[config.mk]
export PLATFORM = asap7
export DESIGN_NAME = byteena_reg_bank
export DESIGN_NICKNAME = d
export VERILOG_FILES = /design/src/rtl/byteena_reg_bank_pkg.sv /design/src/rtl/byteena_merge.sv /design/src/rtl/byteena_reg_bank.sv
export SDC_FILE = /design/constraint.sdc
export NUM_CORES = 1
export LEC_CHECK = 0
export BUFFER_PORTS_ARGS = -buffer_cell BUFx4_ASAP7_75t_R
export CORE_MARGIN = 0.5
export CORE_UTILIZATION = 45
export CORNER = BC
export CTS_CLUSTER_SIZE = 14
export DETAILED_ROUTE_END_ITERATION = 6
export GPL_TIMING_DRIVEN = 0
export PLACE_DENSITY_LB_ADDON = 0.25
export SETUP_SLACK_MARGIN = 10.0
export SLEW_MARGIN = 10
export SYNTH_ARGS = -nofsm -noshare
export SYNTH_HDL_FRONTEND = slang
export SYNTH_HIERARCHICAL = 1
export SYNTH_MINIMUM_KEEP_SIZE = 0
export SYNTH_SLANG_ARGS = --single-unit
[constraint.sdc]
# times in ps, capacitances in fF
create_clock -name clk -period 512 [get_ports clk]
set_input_delay 25.6 -clock clk [delete_from_list [all_inputs] [get_ports clk]]
set_output_delay 25.6 -clock clk [all_outputs]
set_load 0.5 [all_outputs]
[src/rtl/byteena_reg_bank_pkg.sv]
// rtl/byteena_reg_bank_pkg.sv - shared types and helpers for the byte-enable register bank
package byteena_reg_bank_pkg;

  localparam int BYTE_W = 8;

  typedef enum logic {
    IDLE  = 1'b0,
    CLEAR = 1'b1
  } state_e;

  function automatic int num_bytes(input int data_w);
    return data_w / BYTE_W;
  endfunction

endpackage

[src/rtl/byteena_merge.sv]
// rtl/byteena_merge.sv - per-byte merge of a new word over an old word
module byteena_merge
  import byteena_reg_bank_pkg::*;
#(
  parameter  int DATA_W    = 16,
  localparam int NUM_BYTES = num_bytes(DATA_W)
) (
  input  logic [DATA_W-1:0]    old_word,
  input  logic [DATA_W-1:0]    new_word,
  input  logic [NUM_BYTES-1:0] byteena,
  output logic [DATA_W-1:0]    merged_word
);

  always_comb begin
    merged_word = old_word;
    for (int i = 0; i < NUM_BYTES; i++) begin
      if (byteena[i]) begin
        merged_word[i*BYTE_W +: BYTE_W] = new_word[i*BYTE_W +: BYTE_W];
      end
    end
  end

endmodule

[src/rtl/byteena_reg_bank.sv]
// rtl/byteena_reg_bank.sv - DEPTH x DATA_W register bank with byte enables,
// 1-cycle reads with write forwarding, and a sequential clear sweep
module byteena_reg_bank
  import byteena_reg_bank_pkg::*;
#(
  parameter  int DATA_W    = 16,
  parameter  int DEPTH     = 8,
  localparam int ADDR_W    = $clog2(DEPTH),
  localparam int NUM_BYTES = num_bytes(DATA_W)
) (
  input  logic                 clk,
  input  logic                 areset_n,
  input  logic                 wr_valid,
  output logic                 wr_ready,
  input  logic [ADDR_W-1:0]    wr_addr,
  input  logic [DATA_W-1:0]    wr_data,
  input  logic [NUM_BYTES-1:0] byteena,
  input  logic                 rd_req,
  input  logic [ADDR_W-1:0]    rd_addr,
  output logic                 rd_valid,
  output logic [DATA_W-1:0]    rd_data,
  input  logic                 clr,
  output logic                 busy,
  output logic [DEPTH-1:0]     word_vld
);

  state_e              state_q, state_d;
  logic [ADDR_W-1:0]   ptr_q, ptr_d;
  logic [DEPTH-1:0]    word_vld_q, word_vld_d;
  logic                rd_valid_q, rd_valid_d;
  logic [DATA_W-1:0]   rd_data_q, rd_data_d;
  logic                ready_en_q, ready_en_d;
  logic [DATA_W-1:0]   mem_q [DEPTH];
  logic [DATA_W-1:0]   mem_d [DEPTH];

  logic                wr_hit;
  logic [DATA_W-1:0]   wr_old;
  logic [DATA_W-1:0]   wr_merged;
  logic                wr_fire;
  logic                wr_commit;
  logic                fwd;
  logic [DATA_W-1:0]   rd_word;
  logic                rd_word_vld;

  // Address decode by comparison keeps out-of-range addresses from ever indexing storage.
  always_comb begin
    wr_hit      = 1'b0;
    wr_old      = '0;
    rd_word     = '0;
    rd_word_vld = 1'b0;
    for (int k = 0; k < DEPTH; k++) begin
      if (wr_addr == ADDR_W'(k)) begin
        wr_hit = 1'b1;
        wr_old = mem_q[k];
      end
      if (rd_addr == ADDR_W'(k)) begin
        rd_word     = mem_q[k];
        rd_word_vld = word_vld_q[k];
      end
    end
  end

  byteena_merge #(
    .DATA_W (DATA_W)
  ) u_merge (
    .old_word    (wr_old),
    .new_word    (wr_data),
    .byteena     (byteena),
    .merged_word (wr_merged)
  );

  assign wr_fire   = wr_valid && wr_ready;
  assign wr_commit = wr_fire && wr_hit && (|byteena);
  assign fwd       = wr_commit && (wr_addr == rd_addr);

  // FSM: next state
  always_comb begin
    state_d = state_q;
    ptr_d   = ptr_q;
    case (state_q)
      IDLE: begin
        if (clr) begin
          state_d = CLEAR;
          ptr_d   = '0;
        end
      end
      CLEAR: begin
        if (ptr_q == ADDR_W'(DEPTH - 1)) begin
          state_d = IDLE;
          ptr_d   = '0;
        end else begin
          ptr_d = ptr_q + 1'b1;
        end
      end
      default: state_d = IDLE;
    endcase
  end

  // FSM: outputs
  always_comb begin
    busy     = (state_q == CLEAR);
    wr_ready = ready_en_q && (state_q == IDLE) && !clr;
  end

  always_comb begin
    mem_d = mem_q;
    for (int k = 0; k < DEPTH; k++) begin
      if ((state_q == CLEAR) && (ptr_q == ADDR_W'(k))) begin
        mem_d[k] = '0;
      end else if (wr_commit && (wr_addr == ADDR_W'(k))) begin
        mem_d[k] = wr_merged;
      end
    end
  end

  always_comb begin
    word_vld_d = word_vld_q;
    if ((state_q == IDLE) && clr) begin
      word_vld_d = '0;
    end else if (wr_commit) begin
      for (int k = 0; k < DEPTH; k++) begin
        if (wr_addr == ADDR_W'(k)) begin
          word_vld_d[k] = 1'b1;
        end
      end
    end
  end

  // A same-edge write to the read address returns the merged word, not the stale one.
  always_comb begin
    rd_valid_d = rd_req;
    rd_data_d  = rd_data_q;
    if (rd_req) begin
      if (fwd) begin
        rd_data_d = wr_merged;
      end else if (rd_word_vld) begin
        rd_data_d = rd_word;
      end else begin
        rd_data_d = '0;
      end
    end
  end

  assign ready_en_d = 1'b1;

  // FSM: state register plus the remaining control/read flops
  always_ff @(posedge clk or negedge areset_n) begin
    if (!areset_n) begin
      state_q    <= IDLE;
      ptr_q      <= '0;
      word_vld_q <= '0;
      rd_valid_q <= 1'b0;
      rd_data_q  <= '0;
      ready_en_q <= 1'b0;
    end else begin
      state_q    <= state_d;
      ptr_q      <= ptr_d;
      word_vld_q <= word_vld_d;
      rd_valid_q <= rd_valid_d;
      rd_data_q  <= rd_data_d;
      ready_en_q <= ready_en_d;
    end
  end

  // Storage is deliberately left out of reset; word_vld masks its contents.
  always_ff @(posedge clk) begin
    mem_q <= mem_d;
  end

  assign rd_valid = rd_valid_q;
  assign rd_data  = rd_data_q;
  assign word_vld = word_vld_q;

endmodule

* Word-level counts from Yosys, hierarchy flattened
Cells that the tools add are included. W data, S select, Z words.
Storage, ports and cells: input bits 29, logic and storage cells 143, register bits 158
Cells by class: $add $sub $neg 1, equality and inequality tests 23, mux-type cells 52, reductions and logical operators 45, bitwise operators 1
Operators with widths (count):
- $mux W16 | 18
- $eq A3 B3 Y1 const B | 12
- $mux W8 | 4
- $mux W1 | 26
- $logic_and A1 B1 Y1 | 23
- $eq A3 B2 Y1 const B | 6
- $reduce_bool A2 Y1 | 9
- $reduce_and A2 Y1 | 8
- $eq A3 B1 Y1 const B | 3
- $logic_not A3 Y1 | 3
- $mux W3 | 2
- $pmux W3 S2 | 1
- $add A3 B1 Y3 const B | 1
- $eq A3 B3 Y1 | 1
- $ne A2 B2 Y1 const B | 1
- $pmux W1 S2 | 1
- $reduce_or A2 Y1 | 1
- $logic_not A1 Y1 | 1
- $not A1 Y1 | 1

* Logic depth before layout (Yosys ltp)
depth after elaboration 13, depth in mapped cells 11, gate-level depth less buffers 8

* By module
Netlist, hierarchy kept.
Modules (own cells, without submodules):
- byteena_reg_bank | area an instance 126.788 um2, cells each 937, sequential area each 48.697 um2, times used 1
- byteena_merge | area an instance 3.149 um2, cells each 34, sequential area each 0.000 um2, times used 1

* Worst setup path before layout
Ideal clock, no wire load.
path type input to register, start in wr_addr[2], end reg rd_data_q[7], in the netlist rd_data[7], data arrival time 204.7 ps, buffers on the path 3, library setup time 14.7 ps, slack 292.6 ps, stages 10, required time 497.3 ps, cells stage by stage BUFx6f INVx2 BUFx6f OR3x2 BUFx2 OA222x2 NAND2x1 AO21x2 AO22x1 AO21x1
On the way: elaborated cells between the ends (all ways) 30
RTL lines:
- from (decl) | line byteena_reg_bank.sv:15 | input logic [ADDR_W-1:0] wr_addr,
- $logic_not A3 Y1 | line byteena_reg_bank.sv:52 | if (wr_addr == ADDR_W'(k)) begin
- $mux W16 (7 in series) | line byteena_reg_bank.sv:52
- $mux W16 (*) | line byteena_reg_bank.sv:52
- via wr_old[7] | line byteena_reg_bank.sv:37 | logic [DATA_W-1:0] wr_old;
- $mux W8 (*) | line byteena_merge.sv:17 | if (byteena[i]) begin
- via wr_merged[7] | line byteena_reg_bank.sv:38 | logic [DATA_W-1:0] wr_merged;
- $mux W16 (*) | line byteena_reg_bank.sv:134 | if (fwd) begin
- to (signal assigned) | line byteena_reg_bank.sv:160 | rd_data_q <= rd_data_d;
- to (decl) | line byteena_reg_bank.sv:31 | logic [DATA_W-1:0] rd_data_q, rd_data_d;
The timed path passes the listed nets; every way through them passes the cells marked *. A chain may end at the register's enable or synchronous reset.

* Worst setup path in the final report
start reg state_q, in the netlist busy, end reg mem_q[87] (netlist name)
On the way: cells in the longest elaborated chain, start to end 7, elaborated cells between the ends (all ways) 8
Ends and longest elaborated chain:
- from (decl) | line byteena_reg_bank.sv:27 | state_e state_q, state_d;
- from (signal assigned) | line byteena_reg_bank.sv:156 | state_q <= state_d;
- $not A1 Y1
- $logic_and A1 B1 Y1 (2 in series) | line byteena_reg_bank.sv:102 | wr_ready = ready_en_q && (state_q == IDLE) && !clr;
- $logic_and A1 B1 Y1 | line byteena_reg_bank.sv:72 | assign wr_fire = wr_valid && wr_ready;
- $logic_and A1 B1 Y1 (2 in series) | line byteena_reg_bank.sv:73 | assign wr_commit = wr_fire && wr_hit && (|byteena);
- $logic_and A1 B1 Y1 | line byteena_reg_bank.sv:110 | end else if (wr_commit && (wr_addr == ADDR_W'(k))) begin
- to (signal assigned) | line byteena_reg_bank.sv:167 | mem_q <= mem_d;
- to (decl) | line byteena_reg_bank.sv:33 | logic [DATA_W-1:0] mem_q [DEPTH];
Several ways; a longest one is shown, not always the timed one.

==> results.yml <==
worst_hold_path:
  min_path_type: "primary input to asynchronous set/reset pin"
logic_synthesis:
  yosysTopAreaCell: "DFFHQNx1"
  ys_ff_latch: 158
  seq_area_frac_synth_pct: 37.5
  synthFlopType: "DFFHQNx1"
  synth.most_common_cell: "NAND2x1"
  syn-cell-area_sq_um: 130
  netlist_top_cells_area: "DFFHQNx1, OA211x2, NAND2x1"
  async_reset_ff_share_pct: 19.0
  syn_avg_cell_area_sq_um: 0.134
  synth_top_area_share_pct: 28.7
  syn_inst: 971
  yosys_warnings: 33
  synth_cell_type_count: 37
  yosys-top-cells-count: "NAND2x1, OA211x2, DFFHQNx1"
cells_and_area:
  nets: 1109
  final_cells: 1217
  fill_cells: 1503
  drive_gt1_share_pct: 43.0
  antenna-diode-count: 0
  synthToLayoutAreaGrowth_pct: 13.2
  final_util_pct: 52.0
  seqCellArea_sq_um: 48.7
  multi_input_area_sq_um: 67.7
sta:
  slew_headroom_pct: 68.0
  report.final.slew_viol_count: 0
  setup_viol: 0
  fin_crit_sh_pct: 42.7
  fmax_mhz: 4570
  hold_viol_final: 0
  worst_pin_slew_ps: 102
  setup_tns_ps: 0
  finalClockSkew_ps: 5.59
  final.min_clock_period_ps: 219
  grt_setup_unrepaired: "false"
detailed_routing:
  wl_m4_um: 440
  drc: 0
  drtAntennaViolNets: 0
  num_vias: 10400
  wl_m2_um: 1460
  via_per_inst: 8.55
  drt-total-wl_um: 3730
  wl_m3_um: 1720
  dr.pass1.iters: 4
  drtIter0Drc: 414
  avgRoutedWirePerCell_um: 3.06
floorplan:
  dieArea_sq_um: 324
  rows: 62
  fp.dieH_um: 18.0
  dieWidth_um: 18.0
  core_sq_um: 283
  start_util_pct: 45.9
  io_pins: 56
grt:
  grt_pass1_vias: 8813
  grt.overflow.total: 0
  grt_max_degree: 31
  track_usage_pct: 13.9
  grt_pass1_wl_um: 5370
critical_path:
  arrival_ps: 274
  cp_max_fo: 10
  critPathKind: "register to register"
  cp-start-kind: "register"
  cp.required_ps: 567
  cp-end-kind: "register"
clock_network:
  clkSinkCount: 158
  cts_buffer_depth: 2
  post-cts-setup-buffers: 0
  cts_tree: "done"
  cts_root_buffer: "BUFx4"
  ctsHoldBuffers: 7
  cts-htree-levels: 4
  cts_repair_resize_count: 0
  worstSkewPairLatency_ps: 65
  path_clk_slew_ps: 17
  numCtsBuffers: 17
placed_design:
  dp.cells: 1177
  place_congestion: 0.680
  numPortBuffers: 52
  dp_hpwl_um: 2840
outcome:
  outcome: "finished, final reports clean"
pwr:
  leakage_uw: 0.103
  vdd_drop_max_mv: 3.10
  power_density_nw_per_um2: 9670
run:
  drv_cap: 0
flip-flops by register name, indices dropped and copies added, names as in the netlist:
| signal | flops |
|---|---|
| mem_q | 128 |
| rd_data | 16 |
| word_vld | 8 |
| ptr_q | 3 |
| busy | 1 |
| rd_valid | 1 |
| ready_en_q | 1 |
cells by family after synthesis:
group,count (synthesis),synth area share [%]
AOI/OAI and AO/OA,327,30.5
and+or+nand+nor,309,21.1
other,1,0.0337
buffers and inverters,172,10.4
DFF,158,37.5
xor gates and xnor gates,4,0.494
area by class of cell:
class | instances | area share [%]
Buffer | 83 | 6.42
Clock buffer | 19 | 2.61
Clock inverter | 13 | 1.70
Inverter | 89 | 2.74
Multi-Input combinational cell | 640 | 46.0
Sequential cell | 158 | 33.1
Tap cell | 124 | 2.46
Tie cell | 31 | 0.922
Timing Repair Buffer | 60 | 4.00
final timing paths:
path | start | endpoint | slack [ps] | cells after the start
setup / recovery | busy | mem_q[87] | 293 | 9
hold / removal | areset_n | word_vld[1] | 4 | 3
setup reg to reg | busy | mem_q[87] | 293 | 9
hold reg to reg | word_vld[0] | word_vld[0] | 40 | 1
max in group asynchronous | areset_n | rd_data[6] | 481 | 3
min in group clk | rd_req | rd_valid | 4 | 4
cell usage in the layout, fill, tap and decap left out, types with 28 or more instances in the layout:
master | netlist | routed
NAND2x1 | 179 | 179
OA211x2 | 161 | 161
DFFHQNx1 | 128 | 128
INVx1 | 83 | 83
BUFx4 | 0 | 53
AND2x2 | 45 | 45
BUFx2 | 36 | 44
AO21x1 | 35 | 35
OAI22x1 | 32 | 32
TIEHIx1 | 1 | 31
DFFASRHQNx1 | 30 | 30
OR3x1 | 28 | 28
metrics by stage:
| step | hold slack (ps) | worst slack, ps | total power [uW] | instance area, sq um |
|---|---|---|---|---|
| final | 3.52 | 293 | 1420 | 147 |
| after global routing | 2.67 | 289 | 1450 | 147 |
| after CTS | 0.740 | 299 | 1420 | 147 |
| after detailed placement | 33.4 | 244 | 973 | 140 |
| after global placement | 33.2 | 242 | 971 | 140 |
| after floorplan | 8.70 | 293 | 888 | 131 |
power by group:
part	total [uW]	switching, uW	internal (uW)	leakage [uW]
sequential	602	64.2	538	0.0242
clock	456	223	233	0.00485
combinational	365	185	180	0.0739
metal layers:
| layer | part of all wire, % | vias to the layer above | track usage, % |
|---|---|---|---|
| M3 | 46 | 937 | 26.7 |
| M7 | 0.027 | - | 0 |
| M2 | 39 | 5692 | 35.3 |
| M6 | 0.027 | 2 | 0 |
| M1 | - | 3653 | - |
| M4 | 12 | 119 | 2.70 |
| M5 | 2.6 | 6 | 3.18 |
worst max-delay path: stages, from the launching register on:
cell         delay, ps
DFFASRHQNx1         44
BUFx6f              18
INVx5                8
OR4x1               25
BUFx6f              17
OR2x2               20
BUFx6f              14
BUFx12f             16
NAND2x1             10
OA211x2             20
Power figures use the tool's default switching activity.
